===== src/rtl/fir_pkg.sv =====
// -----------------------------------------------------------------------------
// fir_pkg
// Shared definitions for the time-multiplexed MAC FIR core.
//   fir_state_e : core control states (LOAD / IDLE / MAC / OUT)
//   acc_width() : signed accumulator width for a given sample width and tap count
//   round_sat() : round-half-up arithmetic right shift followed by signed
//                 saturation to bw_out bits; returns {sat, data}. It works on a
//                 wide fixed-width container so one function serves every
//                 parameterisation. Callers sign-extend into it and slice the
//                 low bw_out bits of data.
// -----------------------------------------------------------------------------
package fir_pkg;

   typedef enum logic [1:0] {
      LOAD = 2'd0,
      IDLE = 2'd1,
      MAC  = 2'd2,
      OUT  = 2'd3
   } fir_state_e;

   // Working width of round_sat. It must exceed the accumulator width by at
   // least one bit so the rounding bias can never wrap.
   localparam int RS_W = 64;

   typedef struct packed {
      logic                   sat;
      logic signed [RS_W-1:0] data;
   } rs_t;

   function automatic int acc_width(input int bw_in, input int n_taps);
      return 2 * bw_in + $clog2(n_taps);
   endfunction

   function automatic rs_t round_sat(input logic signed [RS_W-1:0] acc,
                                     input int                     shift,
                                     input int                     bw_out);
      logic signed [RS_W-1:0] bias;
      logic signed [RS_W-1:0] lim;
      logic signed [RS_W-1:0] r;
      rs_t                    res;
      // Half an output LSB; with SHIFT = 0 there is nothing to round.
      bias = '0;
      if (shift > 0) begin
         bias[shift-1] = 1'b1;
      end
      // lim = 2^(bw_out-1): max = lim-1, min = -lim.
      lim = '0;
      lim[bw_out-1] = 1'b1;
      r = (acc + bias) >>> shift;
      res.sat  = 1'b0;
      res.data = r;
      if (r > lim - 64'sd1) begin
         res.sat  = 1'b1;
         res.data = lim - 64'sd1;
      end else if (r < -lim) begin
         res.sat  = 1'b1;
         res.data = -lim;
      end
      return res;
   endfunction

endpackage


===== src/rtl/fir_mac_core_if.sv =====
// -----------------------------------------------------------------------------
// fir_mac_core_if
// Streaming interface of the MAC FIR core.
//   in_valid / in_ready / coef_load / in_data : input beat (sample or coefficient)
//   out_valid / out_ready / out_data / out_sat: result stream with clip flag
//   coef_ok                                   : full coefficient set present
// Modports:
//   master : the block feeding samples and consuming results
//   slave  : the filter core
// -----------------------------------------------------------------------------
interface fir_mac_core_if #(
   parameter int BW_IN  = 6,
   parameter int BW_OUT = 8
);

   logic                     in_valid;
   logic                     in_ready;
   logic                     coef_load;
   logic signed [BW_IN-1:0]  in_data;
   logic                     out_valid;
   logic                     out_ready;
   logic signed [BW_OUT-1:0] out_data;
   logic                     out_sat;
   logic                     coef_ok;

   modport master (
      output in_valid,
      output coef_load,
      output in_data,
      output out_ready,
      input  in_ready,
      input  out_valid,
      input  out_data,
      input  out_sat,
      input  coef_ok
   );

   modport slave (
      input  in_valid,
      input  coef_load,
      input  in_data,
      input  out_ready,
      output in_ready,
      output out_valid,
      output out_data,
      output out_sat,
      output coef_ok
   );

endinterface


===== src/rtl/fir_round_sat.sv =====
// -----------------------------------------------------------------------------
// fir_round_sat
// Combinational output scaler: rounds the accumulator half-up while shifting
// right by SHIFT, then clips to a signed BW_OUT-bit range.
//   acc  in  ACC_W   signed final accumulator value
//   data out BW_OUT  scaled, saturated result
//   sat  out 1       data was clipped
// -----------------------------------------------------------------------------
module fir_round_sat
   import fir_pkg::*;
#(
   parameter int ACC_W  = 14,
   parameter int SHIFT  = 4,
   parameter int BW_OUT = 8
) (
   input  logic signed [ACC_W-1:0]  acc,
   output logic signed [BW_OUT-1:0] data,
   output logic                     sat
);

   rs_t  rs;
   logic unused_hi;

   // NOTE: combinational blocks use blocking '=' and give every output a value
   // on every path, so no latch can be inferred.
   always_comb begin
      rs   = round_sat({{(RS_W-ACC_W){acc[ACC_W-1]}}, acc}, SHIFT, BW_OUT);
      data = rs.data[BW_OUT-1:0];
      sat  = rs.sat;
   end

   // After clipping, the upper bits are sign copies of data and carry nothing.
   assign unused_hi = ^rs.data[RS_W-1:BW_OUT];

endmodule


===== src/rtl/fir_mac_core.sv =====
// -----------------------------------------------------------------------------
// fir_mac_core
// Time-multiplexed FIR with one multiplier: each accepted sample is convolved
// with the N_TAPS coefficients over N_TAPS cycles. The result is rounded,
// shifted and saturated, then held until the consumer takes it.
// Ports:
//   clk    : clock
//   reset  : synchronous, active-high; aborts any operation in flight
//   bus    : fir_mac_core_if.slave (input beats, result stream, coef_ok)
// Coefficients arrive c[N_TAPS-1] first, c[0] last, as beats with coef_load=1.
// A coefficient beat while a set is loaded starts a fresh set and clears the
// delay line.
// -----------------------------------------------------------------------------
module fir_mac_core
   import fir_pkg::*;
#(
   parameter int N_TAPS = 4,
   parameter int BW_IN  = 6,
   parameter int BW_OUT = 8,
   parameter int SHIFT  = 4
) (
   input logic          clk,
   input logic          reset,
   fir_mac_core_if.slave bus
);

   localparam int ACC_W  = acc_width(BW_IN, N_TAPS);
   localparam int PROD_W = 2 * BW_IN;
   localparam int KW     = $clog2(N_TAPS);
   localparam int CW     = $clog2(N_TAPS + 1);
   localparam logic [KW-1:0] K_LAST = KW'(N_TAPS - 1);
   localparam logic [CW-1:0] C_LAST = CW'(N_TAPS - 1);

   fir_state_e               state_q,     state_d;
   logic [CW-1:0]            coef_cnt_q,  coef_cnt_d;
   logic signed [BW_IN-1:0]  c_q [N_TAPS];
   logic signed [BW_IN-1:0]  c_d [N_TAPS];
   logic signed [BW_IN-1:0]  x_q [N_TAPS];
   logic signed [BW_IN-1:0]  x_d [N_TAPS];
   logic signed [ACC_W-1:0]  acc_q,       acc_d;
   logic [KW-1:0]            k_q,         k_d;
   logic                     out_valid_q, out_valid_d;
   logic signed [BW_OUT-1:0] out_data_q,  out_data_d;
   logic                     out_sat_q,   out_sat_d;
   logic                     coef_ok_q,   coef_ok_d;

   logic                     beat;
   logic signed [PROD_W-1:0] prod;
   logic signed [ACC_W-1:0]  mac_sum;
   logic signed [BW_OUT-1:0] rs_data;
   logic                     rs_sat;

   assign bus.in_ready  = (state_q == LOAD) || (state_q == IDLE);
   assign bus.out_valid = out_valid_q;
   assign bus.out_data  = out_data_q;
   assign bus.out_sat   = out_sat_q;
   assign bus.coef_ok   = coef_ok_q;

   assign beat = bus.in_valid && bus.in_ready;

   // Tap mux feeding the single multiplier.
   assign prod    = x_q[k_q] * c_q[k_q];
   assign mac_sum = acc_q + {{(ACC_W-PROD_W){prod[PROD_W-1]}}, prod};

   // Scales the sum that includes the last tap, so the result can be
   // registered on the same edge that processes that tap.
   fir_round_sat #(
      .ACC_W  (ACC_W),
      .SHIFT  (SHIFT),
      .BW_OUT (BW_OUT)
   ) u_round_sat (
      .acc  (mac_sum),
      .data (rs_data),
      .sat  (rs_sat)
   );

   always_comb begin
      state_d     = state_q;
      coef_cnt_d  = coef_cnt_q;
      c_d         = c_q;
      x_d         = x_q;
      acc_d       = acc_q;
      k_d         = k_q;
      out_valid_d = out_valid_q;
      out_data_d  = out_data_q;
      out_sat_d   = out_sat_q;
      coef_ok_d   = coef_ok_q;

      unique case (state_q)
         LOAD: begin
            // Sample beats are accepted here but have no effect.
            if (beat && bus.coef_load) begin
               coef_cnt_d = coef_cnt_q + 1'b1;
               if (coef_cnt_q == C_LAST) begin
                  coef_ok_d = 1'b1;
                  state_d   = IDLE;
               end
            end
         end
         IDLE: begin
            if (beat) begin
               if (bus.coef_load) begin
                  // Starting a new set: stale history must not mix with it.
                  coef_cnt_d = CW'(1);
                  coef_ok_d  = 1'b0;
                  for (int k = 0; k < N_TAPS; k++) begin
                     x_d[k] = '0;
                  end
                  state_d = LOAD;
               end else begin
                  x_d[0] = bus.in_data;
                  for (int k = 1; k < N_TAPS; k++) begin
                     x_d[k] = x_q[k-1];
                  end
                  acc_d   = '0;
                  k_d     = '0;
                  state_d = MAC;
               end
            end
         end
         MAC: begin
            acc_d = mac_sum;
            k_d   = k_q + 1'b1;
            if (k_q == K_LAST) begin
               out_data_d  = rs_data;
               out_sat_d   = rs_sat;
               out_valid_d = 1'b1;
               state_d     = OUT;
            end
         end
         OUT: begin
            if (bus.out_ready) begin
               out_valid_d = 1'b0;
               state_d     = IDLE;
            end
         end
         default: state_d = LOAD;
      endcase

      // Beats happen only in LOAD and IDLE. In both states a coefficient
      // beat shifts the coefficient line.
      if (beat && bus.coef_load) begin
         c_d[0] = bus.in_data;
         for (int k = 1; k < N_TAPS; k++) begin
            c_d[k] = c_q[k-1];
         end
      end
   end

   // NOTE: state registers use non-blocking '<=' so that every flop samples the
   // values from before the edge.
   always_ff @(posedge clk) begin
      if (reset) begin
         state_q     <= LOAD;
         coef_cnt_q  <= '0;
         acc_q       <= '0;
         k_q         <= '0;
         out_valid_q <= 1'b0;
         out_data_q  <= '0;
         out_sat_q   <= 1'b0;
         coef_ok_q   <= 1'b0;
         // NOTE: the coefficient and delay-line arrays are reset. The first
         // result after a reload has to see a zeroed history, and these
         // arrays are only N_TAPS words.
         for (int k = 0; k < N_TAPS; k++) begin
            c_q[k] <= '0;
            x_q[k] <= '0;
         end
      end else begin
         state_q     <= state_d;
         coef_cnt_q  <= coef_cnt_d;
         c_q         <= c_d;
         x_q         <= x_d;
         acc_q       <= acc_d;
         k_q         <= k_d;
         out_valid_q <= out_valid_d;
         out_data_q  <= out_data_d;
         out_sat_q   <= out_sat_d;
         coef_ok_q   <= coef_ok_d;
      end
   end

endmodule


===== src/flat_wrapper.sv =====
// flat-port wrapper written by rule: the top's interface ports become plain ports
module fir_mac_core_flat import fir_pkg::*;
#(
   parameter int N_TAPS = 4,
   parameter int BW_IN  = 6,
   parameter int BW_OUT = 8,
   parameter int SHIFT  = 4
)
  (clk, reset, bus_in_valid, bus_coef_load, bus_in_data, bus_out_ready, bus_in_ready, bus_out_valid, bus_out_data, bus_out_sat, bus_coef_ok);
  fir_mac_core_if #(.BW_IN(BW_IN), .BW_OUT(BW_OUT)) bus_i ();
  input logic clk;
  input logic reset;
  input wire logic [$bits(bus_i.in_valid)-1:0] bus_in_valid;
  input wire logic [$bits(bus_i.coef_load)-1:0] bus_coef_load;
  input wire logic [$bits(bus_i.in_data)-1:0] bus_in_data;
  input wire logic [$bits(bus_i.out_ready)-1:0] bus_out_ready;
  output wire logic [$bits(bus_i.in_ready)-1:0] bus_in_ready;
  output wire logic [$bits(bus_i.out_valid)-1:0] bus_out_valid;
  output wire logic [$bits(bus_i.out_data)-1:0] bus_out_data;
  output wire logic [$bits(bus_i.out_sat)-1:0] bus_out_sat;
  output wire logic [$bits(bus_i.coef_ok)-1:0] bus_coef_ok;
  assign bus_i.in_valid = bus_in_valid;
  assign bus_i.coef_load = bus_coef_load;
  assign bus_i.in_data = bus_in_data;
  assign bus_i.out_ready = bus_out_ready;
  assign bus_in_ready = bus_i.in_ready;
  assign bus_out_valid = bus_i.out_valid;
  assign bus_out_data = bus_i.out_data;
  assign bus_out_sat = bus_i.out_sat;
  assign bus_coef_ok = bus_i.coef_ok;
  fir_mac_core #(.N_TAPS(N_TAPS), .BW_IN(BW_IN), .BW_OUT(BW_OUT), .SHIFT(SHIFT)) u_core (.clk(clk), .reset(reset), .bus(bus_i));
endmodule

===== config.mk =====
export PLATFORM = ihp-sg13g2
export DESIGN_NAME = fir_mac_core_flat
export DESIGN_NICKNAME = d
export VERILOG_FILES = /design/src/rtl/fir_pkg.sv /design/src/rtl/fir_mac_core_if.sv /design/src/rtl/fir_round_sat.sv /design/src/rtl/fir_mac_core.sv /design/src/flat_wrapper.sv
export SDC_FILE = /design/constraint.sdc
export NUM_CORES = 1
export LEC_CHECK = 0
export BUFFER_PORTS_ARGS = -buffer_cell sg13g2_buf_2
export CAP_MARGIN = 20
export CORE_MARGIN = 20
export CORE_UTILIZATION = 40
export DETAILED_ROUTE_END_ITERATION = 7
export GPL_ROUTABILITY_DRIVEN = 1
export SETUP_SLACK_MARGIN = 0.2
export SYNTH_ARGS = -nofsm -noshare
export SYNTH_HDL_FRONTEND = slang
export SYNTH_SLANG_ARGS = --single-unit

===== constraint.sdc =====
create_clock -name clk -period 4.9 [get_ports clk]
set_input_delay 0.49 -clock clk [delete_from_list [all_inputs] [get_ports clk]]
set_output_delay 0.49 -clock clk [all_outputs]
set_load 0.05 [all_outputs]

===== ihp-sg13g2_excerpts/config.mk =====
# Some lines of ihp-sg13g2/config.mk
# A value set with ?= is a default, which the design's own settings replace.
export DONT_USE_CELLS += \
sg13g2_lgcp_1 \
sg13g2_sighold \
sg13g2_slgcp_1 \
sg13g2_dfrbp_2
export IO_PLACER_V ?= Metal2
export IO_PLACER_H ?= Metal3
export CORE_MARGIN ?= 17.5
export PLACE_DENSITY ?= 0.65
export MIN_ROUTING_LAYER    ?= Metal2
export MAX_ROUTING_LAYER    ?= Metal5

===== ihp-sg13g2_excerpts/tech.lef =====
# Some lines of ihp-sg13g2/lef/sg13g2_tech.lef
LAYER Metal2
  TYPE ROUTING ;
  DIRECTION VERTICAL ;
  PITCH 0.48 ;
  WIDTH 0.20 ;
END Metal2
LAYER Metal3
  TYPE ROUTING ;
  DIRECTION HORIZONTAL ;
  PITCH 0.42 ;
  WIDTH 0.20 ;
END Metal3
LAYER Metal4
  TYPE ROUTING ;
  DIRECTION VERTICAL ;
  PITCH 0.48 ;
  WIDTH 0.20 ;
END Metal4
LAYER Metal5
  TYPE ROUTING ;
  DIRECTION HORIZONTAL ;
  PITCH 0.42 ;
  WIDTH 0.20 ;
END Metal5
# Some lines of ihp-sg13g2/lef/sg13g2_stdcell.lef
SITE CoreSite
  CLASS CORE ;
  SIZE 0.48 BY 3.78 ;
END CoreSite

===== ihp-sg13g2_excerpts/setRC.tcl =====
# Some lines of ihp-sg13g2/setRC.tcl
# kohm/um and pF/um, for estimates until the routed wires are extracted.
set_layer_rc -layer Metal2 -resistance 2.53519E-03 -capacitance 1.69121E-04
set_layer_rc -layer Metal3 -resistance 1.54329E-03 -capacitance 1.82832E-04
set_layer_rc -layer Metal4 -resistance 6.31424E-04 -capacitance 1.66454E-04
set_layer_rc -layer Metal5 -resistance 6.84051E-04 -capacitance 8.57431E-05
set_wire_rc -signal -resistance 2.07259E-03 -capacitance 1.73072E-04
set_wire_rc -clock -resistance 2.48603E-03 -capacitance 1.44812E-04

===== ihp-sg13g2_excerpts/cells.lib =====
/* Excerpt of the cell library that the flow read, with its values unchanged. Cells: for some kinds
   of gate, the type with the most instances after synthesis. Some cells of the worst setup path
   after synthesis are included. Some of that path's arcs have their delay table, in full. Of an
   arc's conditions, only those that set its delay on the path are kept. The other tables are
   samples, cut to their first index points. Everything else is left out. */
/* ihp-sg13g2/lib/sg13g2_stdcell_typ_1p20V_25C.lib */
library (sg13g2_stdcell_typ_1p20V_25C) {
  delay_model : table_lookup;
  capacitive_load_unit (1,pf);
  leakage_power_unit : "1pW";
  time_unit : "1ns";
  voltage_unit : "1V";
  nom_temperature : 25;
  nom_voltage : 1.2;
  operating_conditions (sg13g2_stdcell_typ_1p20V_25C) {
    process : 1;
    temperature : 25;
    voltage : 1.2;
  }
  lu_table_template (TIMING_DELAY_7x7ds1) {
    variable_1 : input_net_transition;
    variable_2 : total_output_net_capacitance;
  }
  power_lut_template (passive_POWER_7x1ds1) {
    variable_1 : input_transition_time;
  }
  cell (sg13g2_a21oi_1) {
    area : 9.072;
    cell_leakage_power : 114.477;
    pin (Y) {
      direction : "output";
      function : "!((A1*A2)+B1)";
    }
    pin (A1) {
      direction : "input";
      capacitance : 0.00301392;
      rise_capacitance : 0.00298592;
      fall_capacitance : 0.00304192;
    }
    pin (A2) {
      direction : "input";
      capacitance : 0.00304949;
      rise_capacitance : 0.00309582;
      fall_capacitance : 0.00300316;
    }
    pin (B1) {
      direction : "input";
      capacitance : 0.00287829;
      rise_capacitance : 0.0029488;
      fall_capacitance : 0.00280779;
    }
  }
  cell (sg13g2_buf_16) {
    area : 45.36;
    pin (X) {
      direction : "output";
      function : "A";
      timing () {
        related_pin : "A";
        timing_sense : positive_unate;
        timing_type : combinational;
        cell_rise (TIMING_DELAY_7x7ds1) {
          index_1 ("0.0186, 0.0966, 0.174, 0.3294, 0.6408, 1.263, 2.5074");
          index_2 ("0.001, 0.3744, 0.624, 1.0368, 1.728, 2.88, 4.8");
          values ( \
            "0.0559696, 0.129942, 0.174003, 0.246122, 0.366899, 0.567565, 0.901839", \
            "0.09361, 0.168776, 0.212744, 0.284899, 0.405533, 0.606663, 0.940961", \
            "0.118026, 0.195208, 0.238981, 0.311206, 0.431669, 0.632459, 0.966917", \
            "0.153532, 0.234971, 0.278392, 0.350112, 0.470125, 0.670778, 1.00496", \
            "0.20233, 0.294003, 0.336776, 0.408536, 0.527923, 0.72739, 1.06152", \
            "0.267844, 0.375442, 0.419163, 0.490642, 0.60992, 0.808407, 1.14129", \
            "0.357741, 0.487835, 0.534002, 0.609052, 0.728364, 0.926306, 1.25873" \
          );
        }
      }
    }
    pin (A) {
      direction : "input";
      capacitance : 0.0170499;
      rise_capacitance : 0.0173358;
      fall_capacitance : 0.016764;
    }
  }
  cell (sg13g2_dfrbpq_1) {
    area : 48.9888;
    cell_leakage_power : 510.516;
    pin (Q) {
      direction : "output";
      function : "IQ";
    }
    pin (CLK) {
      direction : "input";
      capacitance : 0.00276968;
      rise_capacitance : 0.00296935;
      fall_capacitance : 0.00253673;
      internal_power () {
        rise_power (passive_POWER_7x1ds1) {
          index_1 ("0.0186, 0.0966, 0.174");
          values ( \
            "0.0110468, 0.0106605, 0.0106869" \
          );
        }
      }
    }
    pin (D) {
      direction : "input";
      capacitance : 0.00141962;
      rise_capacitance : 0.00140953;
      fall_capacitance : 0.00142972;
    }
    pin (RESET_B) {
      direction : "input";
      capacitance : 0.00508666;
      rise_capacitance : 0.00509659;
      fall_capacitance : 0.00507838;
    }
    ff (IQ,IQN) {
      clear : "RESET_B'";
      clocked_on : "CLK";
      next_state : "D";
    }
  }
  cell (sg13g2_mux4_1) {
    area : 38.1024;
    pin (X) {
      direction : "output";
      function : "(A0*(!S0*!S1))+(A1*(S0*!S1))+(A2*(!S0*S1))+(A3*(S0*S1))";
      timing () {
        related_pin : "S0";
        timing_sense : negative_unate;
        timing_type : combinational;
        when : "(A2 * !A3 * S1)";
        cell_fall (TIMING_DELAY_7x7ds1) {
          index_1 ("0.0186, 0.0966, 0.174, 0.3294, 0.6408, 1.263, 2.5074");
          index_2 ("0.001, 0.0234, 0.039, 0.0648, 0.108, 0.18, 0.3");
          values ( \
            "0.194835, 0.275779, 0.316005, 0.376246, 0.473544, 0.633285, 0.898353", \
            "0.234428, 0.315231, 0.355565, 0.416041, 0.513167, 0.672991, 0.938279", \
            "0.259685, 0.3404, 0.380296, 0.440952, 0.538142, 0.697789, 0.963171", \
            "0.296848, 0.377372, 0.417106, 0.477745, 0.574825, 0.734406, 0.999884", \
            "0.352369, 0.433161, 0.472763, 0.533236, 0.630368, 0.789764, 1.05485", \
            "0.432988, 0.514317, 0.554269, 0.61458, 0.711835, 0.871289, 1.13639", \
            "0.545097, 0.628162, 0.66899, 0.729649, 0.827378, 0.987331, 1.25271" \
          );
        }
      }
    }
    pin (A0) {
      direction : "input";
      capacitance : 0.0027824;
      rise_capacitance : 0.00282588;
      fall_capacitance : 0.00273892;
    }
    pin (A1) {
      direction : "input";
      capacitance : 0.00275974;
      rise_capacitance : 0.00280055;
      fall_capacitance : 0.00271894;
    }
    pin (A2) {
      direction : "input";
      capacitance : 0.00278105;
      rise_capacitance : 0.0028228;
      fall_capacitance : 0.0027393;
    }
    pin (A3) {
      direction : "input";
      capacitance : 0.00284281;
      rise_capacitance : 0.00288339;
      fall_capacitance : 0.00280222;
    }
    pin (S0) {
      direction : "input";
      capacitance : 0.00824878;
      rise_capacitance : 0.00983066;
      fall_capacitance : 0.0066669;
    }
    pin (S1) {
      direction : "input";
      capacitance : 0.00501805;
      rise_capacitance : 0.0050733;
      fall_capacitance : 0.0049628;
    }
  }
  cell (sg13g2_nand2_1) {
    area : 7.2576;
    cell_leakage_power : 81.2456;
    pin (Y) {
      direction : "output";
      function : "!(A*B)";
    }
    pin (A) {
      direction : "input";
      capacitance : 0.00288593;
      rise_capacitance : 0.00292764;
      fall_capacitance : 0.00284422;
    }
    pin (B) {
      direction : "input";
      capacitance : 0.00297812;
      rise_capacitance : 0.00309603;
      fall_capacitance : 0.0028602;
    }
  }
  cell (sg13g2_nor2_1) {
    area : 7.2576;
    cell_leakage_power : 82.9235;
    pin (Y) {
      direction : "output";
      function : "!(A+B)";
    }
    pin (A) {
      direction : "input";
      capacitance : 0.00304068;
      rise_capacitance : 0.00301218;
      fall_capacitance : 0.00306918;
    }
    pin (B) {
      direction : "input";
      capacitance : 0.00291906;
      rise_capacitance : 0.00299277;
      fall_capacitance : 0.00284534;
    }
  }
  cell (sg13g2_o21ai_1) {
    area : 9.072;
    cell_leakage_power : 126.64;
    pin (Y) {
      direction : "output";
      function : "!((A1+A2)*B1)";
    }
    pin (A1) {
      direction : "input";
      capacitance : 0.00337155;
      rise_capacitance : 0.00346418;
      fall_capacitance : 0.00327892;
    }
    pin (A2) {
      direction : "input";
      capacitance : 0.0033406;
      rise_capacitance : 0.00352754;
      fall_capacitance : 0.00315366;
    }
    pin (B1) {
      direction : "input";
      capacitance : 0.00320963;
      rise_capacitance : 0.00329962;
      fall_capacitance : 0.00311964;
    }
  }
}

## After elaboration in Yosys (flattened, before gate mapping)

Cells that the tools add are included.

| operators by class | value |
|---|---|
| add/subtract/negate cells | 4 |
| multiply operators | 1 |
| magnitude comparators | 3 |
| equal/unequal tests | 12 |
| mux-type cells | 34 |
| bitwise logic cells | 1 |
| reductions and logical operators | 14 |

Operators with widths:

| cell | count |
|---|---|
| two-way mux 65 bit | 2 |
| two-way mux 14 bit | 2 |
| one-hot mux 14 bit (2 select lines) | 1 |
| binary-select mux 6 bit (select 2 bit) | 2 |
| two-way mux 24 bit | 1 |
| two-way mux 6 bit | 4 |
| two-way mux 2 bit | 8 |
| adder 14 x 5 -> 15 bit, second input constant | 1 |
| adder 14 bit | 1 |
| multiplier 6 x 6 -> 12 bit | 1 |
| > comparator 11 x 8 -> 1 bit, second input constant | 1 |
| < comparator 11 x 8 -> 1 bit, second input constant | 1 |
| inequality test 2 bit, second input constant | 5 |
| AND reduction 5 bit | 2 |
| two-way mux 3 bit | 3 |
| one-hot mux 2 bit (4 select lines) | 1 |
| == test 2 bit, second input constant | 3 |
| two-way mux 1 bit | 6 |
| one-hot mux 3 bit (2 select lines) | 1 |
| AND reduction 3 bit | 2 |
| nonzero test 2 bit | 3 |
| inequality test 2 x 1 -> 1 bit, second input constant | 2 |
| one-hot mux 1 bit (2 select lines) | 2 |
| one-hot mux 2 bit (2 select lines) | 1 |
| 11 further kinds | 13 |

| word-level totals | value |
|---|---|
| flip-flop bits (word level) | 80 |
| bits of input ports | 11 |
| output and inout bits | 12 |
| logic and storage cells | 85 |

## Depth between registers and ports, before layout

| depth | value |
|---|---|
| depth in word-level cells | 10 |
| mapped depth | 28 |
| depth with buffers taken out | 20 |

## Hierarchy

A second synthesis with hierarchy kept.

| unflattened totals | value |
|---|---|
| cell total of the unflattened synthesis | 936 |
| area total of the unflattened synthesis | 12741.5 um2 |

Modules (own cells, without submodules):

| module | times used | cells an instance | area each (um2) | seq. area each (um2) |
|---|---|---|---|---|
| fir_mac_core | 1 | 888 | 12284.4 | 3919.1 |
| fir_round_sat | 1 | 48 | 457.1 | 0.0 |

## Worst setup path after synthesis

Ideal clock, no wire load.

| path | value |
|---|---|
| kind | reg2reg |
| start | register u_core.k_q[0] |
| end | register u_core.out_data_q[4], in the netlist u_core.bus.out_data[4] |
| setup time | 0.117 ns |
| arrival | 3.428 ns |
| data required time | 4.783 ns |
| setup slack | 1.356 ns |
| cell stages (with the launch flop) | 27 |
| buffers on the path | 6 |
| clock period less this slack | 3.544 ns |
| cells stage by stage | dfrbpq_1 -> buf_16 -> mux4_1 -> buf_4 -> and2_1 -> buf_2 -> xnor2_1 -> xnor2_1 -> mux2_2 -> a221oi_1 -> nor2_2 -> or2_1 -> a221oi_1 -> buf_4 -> nor4_1 -> nor4_2 -> a21oi_1 -> xor2_1 -> and2_1 -> buf_2 -> nor2_2 -> xnor2_1 -> a21oi_2 -> a221oi_1 -> buf_4 -> and2_1 -> a21o_1 |

| on the way | value |
|---|---|
| word-level cells in the longest chain between the ends | 10 |
| elaborated cells between the ends (all ways) | 16 |
| classes of those cells | add/sub: 2; mul: 1; order compare: 2; eq/ne: 1; mux: 8; bitwise: 1; reduce/logical: 1 |

Ends and longest elaborated chain:

| item | line | source |
|---|---|---|
| start, declared | fir_mac_core.sv:41 | `logic [KW-1:0] k_q, k_d;` |
| start signal, assigned | fir_mac_core.sv:175 | `k_q <= k_d;` |
| NOT 2 -> 3 bit (not written as such) | fir_mac_core.sv:62 | `assign prod = x_q[k_q] * c_q[k_q];` |
| binary-select mux 6 bit (select 2 bit) | fir_mac_core.sv:62 |  |
| two-way mux 6 bit (not written as such) (2 in a row) | fir_mac_core.sv:62 |  |
| multiplier 6 x 6 -> 12 bit | fir_mac_core.sv:62 |  |
| adder 14 bit | fir_mac_core.sv:63 | `assign mac_sum = acc_q + {{(ACC_W-PROD_W){prod[PROD_W-1]}}, prod};` |
| adder 14 x 5 -> 15 bit | fir_pkg.sv:49 | `r = (acc + bias) >>> shift;` |
| < comparator 11 x 8 -> 1 bit | fir_pkg.sv:55 | `end else if (r < -lim) begin` |
| two-way mux 65 bit | fir_pkg.sv:55 |  |
| two-way mux 65 bit | fir_pkg.sv:52 | `if (r > lim - 64'sd1) begin` |
| end signal, assigned | fir_mac_core.sv:177 | `out_data_q <= out_data_d;` |
| end, declared | fir_mac_core.sv:43 | `logic signed [BW_OUT-1:0] out_data_q, out_data_d;` |

Parallel ways exist; a longest one is shown, timed or not. The select of a mux whose other input is x is not followed.
A chain may end at the register's enable or synchronous reset.

## Final worst setup path

| path | value |
|---|---|
| start | register u_core.k_q[0] |
| end | register u_core.out_data_q[7], in the netlist u_core.bus.out_data[7] |

The elaborated chain is that of the path after synthesis.

## Use of the excerpt's cells after synthesis

Instances and area:

| library cell | count | area (um2) |
|---|---|---|
| nand2_1 | 145 | 1052.4 |
| a21oi_1 | 115 | 1043.3 |
| dfrbpq_1 | 80 | 3919.1 |
| nor2_1 | 70 | 508.0 |
| o21ai_1 | 58 | 526.2 |
| mux4_1 | 13 | 495.3 |
| buf_16 | 2 | 90.7 |
| other types (32) | 501 | 5489.4 |
| all cells | 984 | 13124.3 |

## Slew, load and delay along the worst setup path after synthesis

Ideal clock, no wire load.

| start of the path | value |
|---|---|
| kind | reg2reg |
| clock arrival at the launching flip-flop | 0.0000 ns |

Arcs:

| library cell | pins | edge in and out | slew at the input (ns) | load (pF) | cell delay (ns) |
|---|---|---|---|---|---|
| dfrbpq_1 | CLK -> Q | rise -> rise | 0.0000 | 0.0173 | 0.1948 |
| buf_16 | A -> X | rise -> rise | 0.0798 | 0.1058 | 0.1066 |
| mux4_1 | S0 -> X | rise -> fall | 0.0422 | 0.0036 | 0.2160 |
| buf_4 | A -> X | fall -> fall | 0.0402 | 0.0219 | 0.0874 |
| and2_1 | B -> X | fall -> fall | 0.0322 | 0.0026 | 0.0717 |
| buf_2 | A -> X | fall -> fall | 0.0203 | 0.0173 | 0.0838 |
| xnor2_1 | A -> Y | fall -> fall | 0.0394 | 0.0051 | 0.0983 |
| xnor2_1 | B -> Y | fall -> rise | 0.0525 | 0.0157 | 0.1492 |
| mux2_2 | S -> X | rise -> fall | 0.1621 | 0.0140 | 0.2336 |
| a221oi_1 | A2 -> Y | fall -> rise | 0.0533 | 0.0147 | 0.2548 |
| nor2_2 | A -> Y | rise -> fall | 0.2520 | 0.0137 | 0.1110 |
| or2_1 | B -> X | fall -> fall | 0.0758 | 0.0060 | 0.1242 |
| [... 3 more ...] | - | - | - | - | - |
| nor4_2 | C -> Y | fall -> rise | 0.0520 | 0.0167 | 0.1962 |
| a21oi_1 | A2 -> Y | rise -> fall | 0.2011 | 0.0050 | 0.1180 |
| xor2_1 | B -> X | fall -> fall | 0.0709 | 0.0134 | 0.1361 |
| and2_1 | B -> X | fall -> fall | 0.1030 | 0.0026 | 0.1034 |
| buf_2 | A -> X | fall -> fall | 0.0222 | 0.0179 | 0.0854 |
| nor2_2 | A -> Y | fall -> rise | 0.0403 | 0.0142 | 0.0865 |
| xnor2_1 | A -> Y | rise -> rise | 0.0774 | 0.0139 | 0.1532 |
| a21oi_2 | A1 -> Y | rise -> fall | 0.1501 | 0.0052 | 0.0870 |
| a221oi_1 | A1 -> Y | fall -> rise | 0.0573 | 0.0039 | 0.1466 |
| buf_4 | A -> X | rise -> rise | 0.1186 | 0.0217 | 0.1383 |
| and2_1 | A -> X | rise -> rise | 0.0428 | 0.0027 | 0.0815 |
| a21o_1 | B1 -> X | rise -> rise | 0.0266 | 0.0014 | 0.0576 |

| at the end point | value |
|---|---|
| arrival | 3.4276 ns |
| data required time | 4.7835 ns |
| setup slack | 1.3558 ns |

==> impl_results.md <==
* Status: complete, but fails checks
* Failing checks: fanout limit
* DIE AREA at 48900 um2
* H-tree depth at 4
* Global-route wire length before repair at 39100 um
* Largest net degree at the start of global routing at 17
* Setup Skew at 0.0134 ns
* Synth top cells by count: nand2_1, a21oi_1, dfrbpq_1
* CTS Root Cell: buf_8
* Comb power frac at 5.3%
* Yosys cell types at 39
* Cells after Synth at 984
* Crit path required time at 5.08 ns
* Routed len/inst at 21.2 um
* Vias in the first global route at 6686
* Leak Pwr at 1160 nW
* Compound-Gate Fraction of Synth Area at 21.1%
* Critical Path End Type: register
* Peak supply drop at 0.00338 V
* Number of hold buffers added after CTS at 0
* Max-Cap Viols at 0
* PortBufs at 22
* Top FF cell, synth: dfrbpq_1
* Int Pwr at 1.41 mW
* CP arrival at 4.45 ns
* Mean Syn Cell Area at 13.3 um2
* Slowest-stage cell, CP: dfrbpq_1
* Starting Density at 40.8%
* Most frequent cell after synthesis: nand2_1
* Worst Path Max Fanout at 8
* Io pins at 23
* Synth warn at 1
* Share of the synthesized area in the top cell type at 29.9%
* GRT overflow at 0
* Sw frac at 16.2%
* Hold Vio Cnt, Final at 0
* Inserted Clock Buffers at 17
* Net Sw Power at 272 uW
* Dominant cells by area after synthesis: dfrbpq_1, nand2_1, a21oi_1, xnor2_1, o21ai_1
* Clock power frac at 41.6%
* R2r worst-path depth at 25
* Final Setup Violations at 0
* Crit Path Class: register to register
* Mux share of post-synthesis cell area at 5.32%
* Worst R2R Setup Slack at 0.63 ns
* Residual DRC count at 0
* Skew-Pair Late Insertion Delay at 0.30 ns
* Layout area overhead at 9.75%
* Nets at 1114
* Final worst path period need at 4.27 ns
* Final Max Slew Viols at 0
* CTS tree: built
* Post-cts sizing count at 0
* RSZ-0062 raised after global routing: false
* Seq cells post-synth at 80
* Final period util at 87.2%
* Largest family of logic cells by synthesized area: simple AND/OR/NAND/NOR gates
* Total number of vias at 6785
* GP Congestion at 0.484
* Initial drt markers at 324
* Hold depth at 2
* PwrDens at 117 nW/um2
* CTS Sinks at 80
* Clock-pin slew on the worst setup and hold paths at 0.03 ns
* Antenna Cells at 0
* Core region area at 32100 um2
* All-Layer GR Usage at 6.54%
* Placed Cells at 1074
* DP HPWL at 18300 um
* Die H at 221 um
* Synthesized-area fraction occupied by xor and xnor cells at 7.30%
* Crit-path max cell delay at 0.29 ns
* Fin cells at 1101
* Synth area leader: dfrbpq_1
* Tap Count at 0
* Routed Antenna Nets at 0
* Headroom to the max-slew limit at 83.0%
* Filler instances at 2010
* Antenna violations before repair at 0
* TritonRoute pass-1 iters at 4
* Worst-margin pin slew at 0.425 ns
* Worst r2r dst: u_core.bus.out_data[7]
* Hold Path Class: register to register
* Worst hold endpoint: u_core.bus.out_data[7]
* Peak Freq at 234 MHz
* Layout cell share with drive strength beyond 1 at 5.81%
* Seq pwr share at 53.1%
* Synthesized area at 13100 um2
* Die span in x at 221 um
* Fin Setup TNS at 0 ns
* Crit start category: register
* Simple-Gate Fraction of Synth Area at 28.0%
* Drt total wl at 23300 um
* Clock Tree Buf Depth at 2
* Row Count at 47
* Post-synthesis sequential area ratio at 29.9%
* Max-fanout violation count at 1
* Hold_sp: u_core.bus.out_data[7]
* Reg-to-reg critical path startpoint: u_core.k_q[0]
* Vias per cell at 6.16
worst max-delay path by stage:
stage | startpoint | endpoint | cells past startpoint
floorplan | u_core.k_q[0] | u_core.bus.out_data[4] | 26
finish | u_core.k_q[0] | u_core.bus.out_data[7] | 25
detailed placement | u_core.k_q[0] | u_core.bus.out_data[4] | 22
global placement | u_core.k_q[0] | u_core.bus.out_data[1] | 24
global route | u_core.k_q[0] | u_core.bus.out_data[7] | 26
CTS | u_core.k_q[0] | u_core.bus.out_data[7] | 24
worst max-delay path, delay by kind of cell (launching register included):
family / cells / cell delay (ns)
flops: 1 / 0.29
simple gates: 4 / 0.63
compound gates: 8 / 0.89
mux: 1 / 0.28
buf+inv: 5 / 0.85
xor+xnor: 7 / 1.19
layout make-up:
cell class	instances	area [um2]	share of cell area (%)
clock buffer	17	749	5.20
inverter	32	174	1.21
timing repair buffer	110	884	6.13
multi-input combinational	782	8100	56.2
sequential	80	3920	27.2
tie	80	581	4.03
repair_timing:
action / 4_1_cts / 5_1_grt
setup endpoints to repair: 3 / 10
setup buffers: 1 / 9
pin swaps: 1 / 5
cloned: 0 / 0
sequential cells by signal, indices dropped and copies added (netlist names):
name                  cells
u_core.x_q               24
u_core.bus.out_sat        1
u_core.coef_cnt_q         3
u_core.c_q               24
u_core.acc_q             14
u_core.state_q            2
u_core.bus.coef_ok        1
u_core.k_q                2
u_core.bus.out_data       8
u_core.bus.out_valid      1
cells in the final DEF (no fill, tap or decap), types with 13 or more instances in the layout:
cell / n
a221oi_1: 26
mux4_1: 13
inv_1: 32
nor2_1: 70
xor2_1: 17
buf_1: 80
nor3_1: 24
nor2b_1: 16
xnor2_1: 49
buf_2: 26
nand2_1: 145
dfrbpq_1: 80
nand3_1: 50
tiehi: 80
nand2b_1: 16
and2_1: 34
a21o_1: 36
a21oi_1: 115
a22oi_1: 27
buf_16: 16
o21ai_1: 58
cell families (layout without fill, tap and decap cells):
family,after synthesis,after routing
AOI/OAI and AO/OA,267,267
buffers and inverters,121,159
other,1,80
xor gates and xnor gates,66,66
DFF,80,80
muxes,24,24
and+or+nand+nor,425,425
power groups by stage:
stage / registers [mW] / clock network [mW] / logic [mW]
final: 0.893 / 0.700 / 0.0895
after global placement: 0.901 / 0 / 0.0866
after detailed placement: 0.901 / 0 / 0.0876
after CTS: 0.893 / 0.715 / 0.0878
after floorplan: 0.900 / 0 / 0.0696
after global routing: 0.893 / 0.740 / 0.101
routing by layer:
layer   up-vias  wire [um]  global-route usage, %
Metal1     3654          -                      -
Metal2     3023      12600                   16.4
Metal3      108      10100                   10.4
Metal4        0        565                0.00907
Metal5        -          0                      0
through the flow:
| stage | instance area, um2 | utilization [%] | hold slack [ns] | power (mW) | setup slack [ns] |
|---|---|---|---|---|---|
| floorplan | 13700 | - | 0.273 | 0.969 | 1.36 |
| global placement | 13600 | 42.2 | 0.283 | 0.988 | 0.458 |
| detailed placement | 13600 | 42.2 | 0.287 | 0.989 | 0.241 |
| CTS | 14300 | 44.6 | 0.289 | 1.70 | 0.385 |
| global route | 14400 | 44.8 | 0.302 | 1.73 | 0.188 |
| finish | 14400 | 44.8 | 0.293 | 1.68 | 0.628 |
(Power assumes the default switching activity.)
